<file path="src/rtl/otp_auth_ctrl.sv">
// otp_auth_ctrl: OTP authenticator controller.
// Owns an 8-bit Fibonacci LFSR, captures a 2-digit hex OTP, collects two user
// digits, compares them, enforces an entry timeout and an attempt lockout, and
// drives a multiplexed 2-digit seven-segment display.
// Optional build macro: OTP_MASK_EN blanks the OTP digits once entry has begun
// and while locked.
module otp_auth_ctrl #(
    parameter logic [7:0]  LFSR_SEED      = 8'hA5,
    parameter int unsigned TIMEOUT_CYCLES = 1000,
    parameter int unsigned MAX_ATTEMPTS   = 3,
    parameter int unsigned REFRESH_DIV    = 16
) (
    input  logic       clk,
    input  logic       reset,
    input  logic       otp_latch,
    input  logic       user_latch,
    input  logic [3:0] user_in,
    output logic [6:0] lfsr_out,
    output logic [6:0] user_out,
    output logic [1:0] an,
    output logic       match,
    output logic       fail,
    output logic       locked
);

    localparam int unsigned TIMER_W = $clog2(TIMEOUT_CYCLES + 1);
    localparam int unsigned REF_W   = $clog2(REFRESH_DIV);

    typedef enum logic [1:0] {
        ST_IDLE  = 2'd0,
        ST_ENTRY = 2'd1,
        ST_CHECK = 2'd2,
        ST_LOCK  = 2'd3
    } state_e;

    state_e             state_q, state_d;
    logic [7:0]         lfsr_q, lfsr_d;
    logic [7:0]         otp_q, otp_d;
    logic               captured_q, captured_d;
    logic [3:0]         dig1_q, dig1_d;
    logic [3:0]         dig0_q, dig0_d;
    logic [1:0]         idx_q, idx_d;
    logic [3:0]         attempts_q, attempts_d;
    logic [TIMER_W-1:0] timer_q, timer_d;
    logic [REF_W-1:0]   ref_cnt_q, ref_cnt_d;
    logic               scan_q, scan_d;
    logic               match_q, match_d;
    logic               fail_q, fail_d;
    logic               locked_q, locked_d;
    logic [1:0]         an_q, an_d;
    logic [6:0]         lfsr_out_q, lfsr_out_d;
    logic [6:0]         user_out_q, user_out_d;

    logic [3:0]         att_inc;
    logic               otp_mask;
    logic [3:0]         otp_digit;

    // Hex digit to {g..a} active-high segments.
    function automatic logic [6:0] hex_to_seg(input logic [3:0] h);
        logic [6:0] s;
        case (h)
            4'h0:    s = 7'h3F;
            4'h1:    s = 7'h06;
            4'h2:    s = 7'h5B;
            4'h3:    s = 7'h4F;
            4'h4:    s = 7'h66;
            4'h5:    s = 7'h6D;
            4'h6:    s = 7'h7D;
            4'h7:    s = 7'h07;
            4'h8:    s = 7'h7F;
            4'h9:    s = 7'h6F;
            4'hA:    s = 7'h77;
            4'hB:    s = 7'h7C;
            4'hC:    s = 7'h39;
            4'hD:    s = 7'h5E;
            4'hE:    s = 7'h79;
            default: s = 7'h71;
        endcase
        return s;
    endfunction

    // Next-state logic: LFSR, FSM, attempt counter, timer and display scan.
    always_comb begin
        state_d    = state_q;
        lfsr_d     = {lfsr_q[6:0], lfsr_q[7] ^ lfsr_q[5] ^ lfsr_q[4] ^ lfsr_q[3]};
        otp_d      = otp_q;
        captured_d = captured_q;
        dig1_d     = dig1_q;
        dig0_d     = dig0_q;
        idx_d      = idx_q;
        attempts_d = attempts_q;
        timer_d    = timer_q;
        match_d    = 1'b0;
        fail_d     = 1'b0;
        att_inc    = (attempts_q == 4'hF) ? attempts_q : attempts_q + 4'd1;

        case (state_q)
            ST_IDLE: begin
                if (otp_latch) begin
                    otp_d      = lfsr_q;
                    captured_d = 1'b1;
                    dig1_d     = 4'h0;
                    dig0_d     = 4'h0;
                    idx_d      = 2'd0;
                    timer_d    = TIMER_W'(TIMEOUT_CYCLES);
                    state_d    = ST_ENTRY;
                end
            end
            ST_ENTRY: begin
                // A new capture beats both the timeout and a pending digit.
                if (otp_latch) begin
                    otp_d   = lfsr_q;
                    dig1_d  = 4'h0;
                    dig0_d  = 4'h0;
                    idx_d   = 2'd0;
                    timer_d = TIMER_W'(TIMEOUT_CYCLES);
                end else if (timer_q <= TIMER_W'(1)) begin
                    timer_d    = '0;
                    fail_d     = 1'b1;
                    attempts_d = att_inc;
                    state_d    = ST_IDLE;
                end else begin
                    timer_d = timer_q - TIMER_W'(1);
                    if (user_latch) begin
                        if (idx_q == 2'd0) begin
                            dig1_d = user_in;
                            idx_d  = 2'd1;
                        end else begin
                            dig0_d  = user_in;
                            idx_d   = 2'd2;
                            state_d = ST_CHECK;
                        end
                    end
                end
            end
            ST_CHECK: begin
                if ({dig1_q, dig0_q} == otp_q) begin
                    match_d    = 1'b1;
                    attempts_d = 4'd0;
                    state_d    = ST_IDLE;
                end else begin
                    fail_d     = 1'b1;
                    attempts_d = att_inc;
                    if (32'(att_inc) >= MAX_ATTEMPTS) begin
                        state_d = ST_LOCK;
                    end else begin
                        state_d = ST_IDLE;
                    end
                end
            end
            default: begin
                state_d = ST_LOCK;
            end
        endcase

        locked_d = (state_d == ST_LOCK);

        if (ref_cnt_q == REF_W'(REFRESH_DIV - 1)) begin
            ref_cnt_d = '0;
            scan_d    = ~scan_q;
        end else begin
            ref_cnt_d = ref_cnt_q + REF_W'(1);
            scan_d    = scan_q;
        end
    end

    // Display drive: scan select, OTP digit (optionally masked) and entered digit.
    always_comb begin
`ifdef OTP_MASK_EN
        otp_mask = ((state_q == ST_ENTRY) && (idx_q != 2'd0)) ||
                   (state_q == ST_CHECK) || (state_q == ST_LOCK);
`else
        otp_mask = 1'b0;
`endif
        otp_digit  = scan_q ? otp_q[3:0] : otp_q[7:4];
        an_d       = scan_q ? 2'b10 : 2'b01;
        lfsr_out_d = (captured_q && !otp_mask) ? hex_to_seg(otp_digit) : 7'h00;
        if (!scan_q) begin
            user_out_d = (idx_q >= 2'd1) ? hex_to_seg(dig1_q) : 7'h00;
        end else begin
            user_out_d = (idx_q >= 2'd2) ? hex_to_seg(dig0_q) : 7'h00;
        end
    end

    // State and output registers with synchronous reset.
    always_ff @(posedge clk) begin
        if (reset) begin
            state_q    <= ST_IDLE;
            lfsr_q     <= LFSR_SEED;
            otp_q      <= 8'h00;
            captured_q <= 1'b0;
            dig1_q     <= 4'h0;
            dig0_q     <= 4'h0;
            idx_q      <= 2'd0;
            attempts_q <= 4'd0;
            timer_q    <= '0;
            ref_cnt_q  <= '0;
            scan_q     <= 1'b0;
            match_q    <= 1'b0;
            fail_q     <= 1'b0;
            locked_q   <= 1'b0;
            an_q       <= 2'b11;
            lfsr_out_q <= 7'h00;
            user_out_q <= 7'h00;
        end else begin
            state_q    <= state_d;
            lfsr_q     <= lfsr_d;
            otp_q      <= otp_d;
            captured_q <= captured_d;
            dig1_q     <= dig1_d;
            dig0_q     <= dig0_d;
            idx_q      <= idx_d;
            attempts_q <= attempts_d;
            timer_q    <= timer_d;
            ref_cnt_q  <= ref_cnt_d;
            scan_q     <= scan_d;
            match_q    <= match_d;
            fail_q     <= fail_d;
            locked_q   <= locked_d;
            an_q       <= an_d;
            lfsr_out_q <= lfsr_out_d;
            user_out_q <= user_out_d;
        end
    end

    assign lfsr_out = lfsr_out_q;
    assign user_out = user_out_q;
    assign an       = an_q;
    assign match    = match_q;
    assign fail     = fail_q;
    assign locked   = locked_q;

endmodule
</file>
<file path="config.mk">
export PLATFORM = asap7
export DESIGN_NAME = otp_auth_ctrl
export DESIGN_NICKNAME = d
export VERILOG_FILES = /design/src/rtl/otp_auth_ctrl.sv
export SDC_FILE = /design/constraint.sdc
export NUM_CORES = 1
export LEC_CHECK = 0
export BUFFER_PORTS_ARGS = -buffer_cell BUFx2_ASAP7_75t_R
export CAP_MARGIN = 40
export CORE_MARGIN = 3
export CORE_UTILIZATION = 42
export CORNER = BC
export DETAILED_ROUTE_END_ITERATION = 10
export HOLD_SLACK_MARGIN = 12.0
export SETUP_SLACK_MARGIN = 50.0
export SYNTH_ARGS = -nofsm -noshare
export SYNTH_HDL_FRONTEND = slang
export SYNTH_SLANG_ARGS = --single-unit
</file>
<file path="constraint.sdc">
# times in ps, capacitances in fF
create_clock -name clk -period 380 [get_ports clk]
set_input_delay 57 -clock clk [delete_from_list [all_inputs] [get_ports clk]]
set_output_delay 57 -clock clk [all_outputs]
set_load 0.5 [all_outputs]
</file>
Word level (Yosys, flattened, before mapping)
Memories as Yosys holds them, arrays and structs flattened. A register that Yosys moved wholly into a read port is not among the register bits.
Index checks and enable logic that the tools add are counted.
{"block": "word_totals", "elab_cells": 108, "in_bits": 8, "regBits": 60, "romBits": 336, "latch_bits": 0, "memories": 3, "output_inout_bits": 19, "ramBits": 0}
{"block": "op_classes", "n_reduce_logical": 15, "mul": 0, "n_lt_le_gt_ge": 4, "n_div": 0, "bitwise_logic": 6, "add_sub_neg": 3, "shifts": 0, "muxes": 48, "eq_ne": 13}
{"memory": "(name not given)", "depth": 16, "width": 7, "rd": 1, "rd_ports_with_merged_regs": 1, "write_ports": 0, "line_no": "61", "text": "case (h)"}
{"memory": "(name not given)", "depth": 16, "width": 7, "rd": 1, "rd_ports_with_merged_regs": 1, "write_ports": 0, "line_no": "61"}
{"memory": "(name not given)", "depth": 16, "width": 7, "rd": 1, "rd_ports_with_merged_regs": 1, "write_ports": 0, "line_no": "61"}
{"op": "4-bit 2-to-1 mux", "count": 18}
{"op": "10-bit 2-to-1 mux", "count": 3}
{"op": "2-bit 2-to-1 mux", "count": 13}
{"op": "4-bit case mux with 2 select lines", "count": 3}
{"op": "7-bit 2-to-1 mux", "count": 3}
{"op": "10-bit case mux with 2 select lines", "count": 1}
{"op": "3-bit inequality test (second input constant)", "count": 4}
{"op": "10-bit by 1-bit less-or-equal comparator with 1-bit output (second input constant)", "count": 1}
{"op": "5-bit AND reduction", "count": 2}
{"op": "10-bit by 1-bit subtractor with 10-bit output (second input constant)", "count": 1}
{"op": "4-bit by 1-bit adder with 4-bit output (second input constant)", "count": 2}
{"op": "4-bit equality test (second input constant)", "count": 2}
{"op": "8-bit equality test", "count": 1}
{"op": "2-bit OR reduction", "count": 4}
{"op": "2-bit inequality test (second input constant)", "count": 3}
{"op": "2-bit case mux with 3 select lines", "count": 1}
{"op": "2-bit AND reduction", "count": 3}
{"op": "2-bit equality test (second input constant)", "count": 2}
{"op": "4-bit by 2-bit greater-or-equal comparator with 1-bit output (second input constant)", "count": 1}
{"op": "2-bit zero test", "count": 2}
{"op": "1-bit 2-to-1 mux", "count": 4}
{"op": "2-bit case mux with 2 select lines", "count": 1}
{"op": "4-bit AND reduction", "count": 1}
{"op": "2-bit nonzero test", "count": 2}
{"op": "other kinds (7)", "count": 11}

Longest topological paths before layout
Gate-level depths: netlist of run 1.
{"block": "depth", "depth_word": 8, "depth_mapped": 11}

Worst setup path before layout of run 1
OpenSTA, ideal clock, no wires.
{"block": "synth_timing", "path_type": "input to register", "start": "in otp_latch", "end": "reg (tool-made name)", "required_time_ps": 369.9, "n_path_buf": 2, "path_stages": 10, "arrival_ps": 244.4, "path_slack_ps": 125.5, "cell_sequence": "BUFx3 AOI21x1 AO211x2 BUFx6f OR5x1 OA21x2 INVx3 XNOR2x2 OR3x1 OA211x2"}
{"item": "from (decl)", "line_no": "15", "text": "input logic otp_latch,"}

==> impl_metrics.tcl, run 1 <==
set metrics [dict create \
    layout.cells.most_common_list "DFFHQNx1_ASAP7_75t_R (81), INVx1_ASAP7_75t_R (46), NAND2x1_ASAP7_75t_R (32)" \
    yosys_warnings 1 \
    cp.required_ps 428 \
    min-delay-path-class "register to register" \
    routedWlPerCell_um 1.80 \
    cts_setup_buffers 0 \
    crit_path_start "state_q[1]" \
    drtAntennaViolNets 0 \
    groute.usage.overall 0.0389 \
    cts-resized-gates 0 \
    power_per_cell_area_mw_per_mm2 12400 \
    netlist-cell-type-count 38 \
    path_clk_slew_ps 21 \
    fin_worst_skew_ps 3.15 \
    ctsHtreeMaxLevel 3 \
    cells_after_synth 431 \
    clock_tree_from_tritoncts "done" \
    timing_worst_slew_pin_value_ps 124 \
    postCtsHoldBufs 0 \
    postRouteWirelength_um 968 \
    route.vias.total 3549 \
    pwr-share-comb 0.145 \
    clock-sinks 81 \
    die_width_um 17.7 \
    cts_inserted_buffers 9 \
    fmax_ghz 3.87 \
    globalRouteOverflowTotal 0 \
    critPathArrivalTime_ps 307 \
    synth-async-reset-ratio 0 \
    layout-area-overhead-vs-synth_pct 8.89 \
    port_buffers 26 \
    io_pins 27 \
    timing.critical_path.from_type "register" \
    power.static_leakage_nw 39.7 \
    mappedNetlistNets 439 \
    gate_family_responsible_for_the_most_delay_along_the_worst_path "simple AND/OR/NAND/NOR gates" \
    cp_slowest_stage_delay_ps 60 \
    post-route-min-period_ps 259 \
    timing_max_transition_violations_final 0 \
    setup.reg_to_reg.worst_slack_ps 121 \
    critical_path_buf_inv_count 2 \
    final_hold_violation_count 0 \
    max-clock-path-buffers 2 \
    syn_area_um2 57.1 \
    irDropWorstVdd_mv 3.01 \
    cell_internal_pwr_mw 0.568 \
    final_layout_size_suffix_gt1_frac 0.340 \
    clock_latency_late_sink_ps 49 \
    p_sw_frac 0.262 \
    cts.root.buffer_cell "BUFx4_ASAP7_75t_R" \
    clock_power_share 0.387 \
    placementRows 42 \
    cap_violations 0 \
    run_status "completed" \
    die-height_um 17.7 \
    final-instance-count-excl-fill 537 \
    initial_drc_count 139 \
    finalNetCount 456 \
    coreArea_um2 132 \
    grt_max_degree 36 \
    syn-mean-instance-area_um2 0.132 \
    synth_seq_area_share 0.414 \
    relSlewSlack 0.612 \
    synth_seq_cells 81 \
    crit_path_cell_trace "INVx4, OR3x2, OR5x1, OA21x2, INVx3, XNOR2x2, OR3x1, OA211x2" \
    antennaDiodeCount 0 \
    dp_hpwl_um 725 \
    worstRegToRegCells 8 \
    worst_r2r_startpoint "state_q[1]" \
    die-area_um2 312 \
    total_switching_power_mw 0.201 \
    worst-setup-path-type "register to register" \
    post_drt_via_cell_ratio 6.61 \
    dr.pass1.iters 3 \
    grt_first_pass_wirelength_um 1570 \
    cp_max_fo 16 \
    setup_viols_final 0 \
    yosys_most_used_dff "DFFHQNx1_ASAP7_75t_R" \
    setup.worst_path.end_class "register" \
    number_of_global_route_vias_before_repair 3359 \
    finalCritPeriodShare 0.680 \
    layout.cells.most_common "DFFHQNx1_ASAP7_75t_R" \
    placed_cells 521 \
    gp_congestion 0.546 \
    timing.critical_path.depth 8 \
    seqPwrFrac 0.468 \
    rsz0062_at_grt "no" \
    critical_path.slowest_cell "DFFHQNx1_ASAP7_75t_R" \
    initial_core_util 0.433 \
    post-route-drc-count 0 \
    setup_tns_ps 0 \
]
[power groups by stage]
stage | sequential, mW | clock [mW] | combinational [mW]
finish | 0.360 | 0.298 | 0.112
global route | 0.361 | 0.313 | 0.118
detailed placement | 0.373 | 0 | 0.112
CTS | 0.360 | 0.302 | 0.113
floorplan | 0.369 | 0 | 0.103
global placement | 0.373 | 0 | 0.111
[layer usage]
metal | GRT usage | part of all wire | vias to the layer above | routed length [um]
M1 | - | - | 1504 | -
M2 | 0.0867 | 0.43 | 1902 | 418
M6 | 0 | 0 | 0 | 0
M3 | 0.0743 | 0.48 | 116 | 463
M4 | 0.0137 | 0.057 | 27 | 55
M5 | 0.0143 | 0.032 | 0 | 31
M7 | 0 | 0 | - | 0
[worst min-delay path by stage]
stage	to	start	slack [ps]	cells after the start
3_3_place_gp	user_out[1]	register	32	1
6_report	user_out[4]	register	31	1
2_1_floorplan	user_out[0]	register	31	1
4_1_cts	state_q[1]	user_latch	29	3
3_5_place_dp	user_out[6]	register	32	1
5_1_grt	state_q[1]	user_latch	29	3
[cell type report]
type	instances	area [um^2]
Clock buffer	12	2.23
Clock inverter	4	0.408
Fill cell	650	69.5
Inverter	55	2.70
Multi-Input combinational cell	273	28.6
Sequential cell	81	23.6
Tap cell	84	2.45
Timing Repair Buffer	28	2.07
[cells by family (layout without fill, tap and decap cells)]
group	count (synthesis)	in the layout	share of synthesized area
AO/OA/AOI/OAI	110	110	0.219
XOR/XNOR	15	15	0.0422
adder cells (fa/ha/maj)	2	2	0.00460
buffers and inverters	77	99	0.0838
flip-flops	81	81	0.414
AND/OR/NAND/NOR	146	146	0.236
[through the flow]
step	cell area (um^2)	total power [mW]	setup slack (ps)	utilization	hold WS (ps)
6_report	62.1	0.769	121	0.472	30.6
2_1_floorplan	57.1	0.472	126	-	31.5
4_1_cts	62.1	0.775	123	0.472	29.2
3_3_place_gp	59.5	0.484	114	0.452	31.9
5_1_grt	62.1	0.792	115	0.472	29.2
3_5_place_dp	59.5	0.485	111	0.452	31.9
[Yosys cell counts, types with 3 or more instances]
cell type / number / area, um^2
OR5x1_ASAP7_75t_R: 8 / 0.933
BUFx3_ASAP7_75t_R: 5 / 0.437
OA21x2_ASAP7_75t_R: 25 / 2.55
AOI22x1_ASAP7_75t_R: 3 / 0.437
BUFx6f_ASAP7_75t_R: 5 / 0.729
BUFx2_ASAP7_75t_R: 11 / 0.802
INVx3_ASAP7_75t_R: 5 / 0.365
OAI21x1_ASAP7_75t_R: 8 / 0.933
OR3x1_ASAP7_75t_R: 25 / 2.19
AOI21x1_ASAP7_75t_R: 7 / 0.816
INVx4_ASAP7_75t_R: 3 / 0.262
AO21x1_ASAP7_75t_R: 28 / 2.45
OAI22x1_ASAP7_75t_R: 9 / 1.31
OA22x2_ASAP7_75t_R: 4 / 0.583
AND2x2_ASAP7_75t_R: 17 / 1.49
XOR2x2_ASAP7_75t_R: 4 / 0.642
AND4x1_ASAP7_75t_R: 9 / 0.919
XNOR2x2_ASAP7_75t_R: 11 / 1.76
DFFHQNx1_ASAP7_75t_R: 81 / 23.6
OA211x2_ASAP7_75t_R: 19 / 2.22
OR2x2_ASAP7_75t_R: 14 / 1.22
NAND2x1_ASAP7_75t_R: 32 / 2.80
INVx1_ASAP7_75t_R: 46 / 2.01
AND3x1_ASAP7_75t_R: 15 / 1.31
OR4x1_ASAP7_75t_R: 3 / 0.306
NOR2x1_ASAP7_75t_R: 17 / 1.49
(Power assumes the default switching activity.)
==> run 2: changes to the inputs <==
Clock period 380 ps to 235 ps, I/O delays scaled along.
==> impl_metrics.tcl, run 2 (synthesized netlist as in run 1, its figures left out) <==
set metrics [dict create \
    run_status "completed" \
    cell_internal_pwr_mw 0.927 \
    critical_path_buf_inv_count 1 \
    clock-sinks 81 \
    cp.required_ps 282 \
    rsz0062_at_grt "yes" \
    coreArea_um2 132 \
    drtAntennaViolNets 0 \
    area.sequential_um2 23.7 \
    grt_max_degree 21 \
    timing_max_transition_violations_final 0 \
    setup.reg_to_reg.worst_slack_ps 15 \
    placementRows 42 \
    clock_latency_late_sink_ps 48 \
    grt_first_pass_wirelength_um 1700 \
    die-height_um 17.7 \
    clock_power_share 0.342 \
    post_drt_via_cell_ratio 6.49 \
    clock_tree_from_tritoncts "done" \
    ctsHtreeMaxLevel 3 \
    setup_viols_final 0 \
    crit_path_cell_trace "BUFx3, AO211x2, OR5x1, OA21x2, OR3x1, OA211x2, AO21x1" \
    layout-area-overhead-vs-synth_pct 22.2 \
    setup.worst_path.end_class "register" \
    routedWlPerCell_um 1.74 \
    groute.usage.overall 0.0421 \
    path_clk_slew_ps 19 \
    max-clock-path-buffers 2 \
    finalInstanceArea_um2 69.7 \
    critPathArrivalTime_ps 267 \
    finalNetCount 526 \
    footprint_of_the_multi_input_gates_um2 30.1 \
    route.vias.total 3940 \
    timing_worst_slew_pin_value_ps 119 \
    post-route-drc-count 0 \
    cp_slowest_stage_delay_ps 57 \
    crit_path_start "state_q[0]" \
    final-instance-count-excl-fill 607 \
    layout.cells.most_common_list "DFFHQNx1_ASAP7_75t_R (75), BUFx3_ASAP7_75t_R (60), INVx1_ASAP7_75t_R (45)" \
    final_layout_size_suffix_gt1_frac 0.470 \
    pwr-share-comb 0.192 \
    layout.filler_cells 669 \
    globalRouteOverflowTotal 0 \
    worst_r2r_startpoint "state_q[0]" \
    worst-setup-path-type "register to register" \
    timing.critical_path.depth 7 \
    finalCritPeriodShare 0.937 \
    total_switching_power_mw 0.315 \
    irDropWorstVdd_mv 5.56 \
    number_of_global_route_vias_before_repair 3705 \
    gate_family_responsible_for_the_most_delay_along_the_worst_path "compound AO/OA/AOI/OAI gates" \
    fmax_ghz 4.54 \
    worstRegToRegCells 7 \
    post-route-min-period_ps 220 \
    gp_congestion 0.548 \
    postRouteWirelength_um 1060 \
    relSlewSlack 0.629 \
    cts.root.buffer_cell "BUFx4_ASAP7_75t_R" \
    die_width_um 17.7 \
    antennaDiodeCount 0 \
    dr.pass1.iters 4 \
    placed_cells 551 \
    p_sw_frac 0.254 \
    setup_tns_ps 0 \
    initial_core_util 0.433 \
    final_core_util 0.529 \
    initial_drc_count 58 \
    final_hold_violation_count 0 \
    dp_hpwl_um 750 \
    total_power_mw 1.24 \
    critical_path.slowest_cell "DFFHQNx2_ASAP7_75t_R" \
    cap_violations 0 \
    cts_inserted_buffers 9 \
    die-area_um2 312 \
    min-delay-path-class "primary input to register" \
    power_per_cell_area_mw_per_mm2 17800 \
    seqPwrFrac 0.466 \
    timing.critical_path.from_type "register" \
    layout.cells.most_common "DFFHQNx1_ASAP7_75t_R" \
    power.static_leakage_nw 49.0 \
    io_pins 27 \
    cp_max_fo 7 \
    fin_worst_skew_ps 3.05 \
    port_buffers 26 \
    place_area_um2 62.6 \
]
[run 2: worst min-delay path: cells and delay by family]
kind	cells	cell delay [ps]
buffers and inverters	2	34
AO/OA/AOI/OAI	1	11
[run 2: area by class of cell]
class	instances	area share
multi-input combinational	275	0.431
sequential	81	0.340
timing repair buffer	96	0.121
inverter	55	0.0397
tap	84	0.0351
clock buffer	14	0.0305
clock inverter	2	0.00209
[run 2: what timing repair did]
item / in CTS / in global routing
cloned: 2 / 0
endpoints found under the setup margin: 32 / 27
setup buffers: 26 / 10
pin swaps: 26 / 22
resized for setup: 20 / 13
endpoints found under the hold margin: 2 / 0
hold buffers: 2 / 0
[run 2: worst min path at each step]
stage                     startpoint           to  slack, ps  cells after the start
after floorplan             register  user_out[0]         31                      1
after global placement      register  user_out[4]         32                      1
after detailed placement    register  user_out[0]         32                      1
after CTS                      reset     idx_q[1]         20                      3
after global routing           reset     idx_q[1]         22                      3
final                          reset     idx_q[1]         23                      3
[run 2: power groups by stage]
stage,Sequential [mW],Combinational (mW),Clock (mW)
3_5_place_dp,0.598,0.204,0
5_1_grt,0.580,0.249,0.446
3_3_place_gp,0.598,0.202,0
2_1_floorplan,0.598,0.169,0
6_report,0.579,0.238,0.425
4_1_cts,0.579,0.227,0.432
[run 2: layer usage]
metal	GRT usage	vias up	routed length [um]
M3	0.0844	154	519
M5	0.0150	0	33
M2	0.0896	2109	431
M7	0	-	0
M6	0	0	0
M1	-	1649	-
M4	0.0153	28	75
[run 2: per-stage QoR]
step / worst slack (ps) / hold slack (ps)
floorplan: 4.66 / 31.5
global placement: 5.24 / 32.1
detailed placement: 2.79 / 31.9
CTS: 17.0 / 20.4
global route: 11.5 / 21.8
finish: 14.8 / 22.6
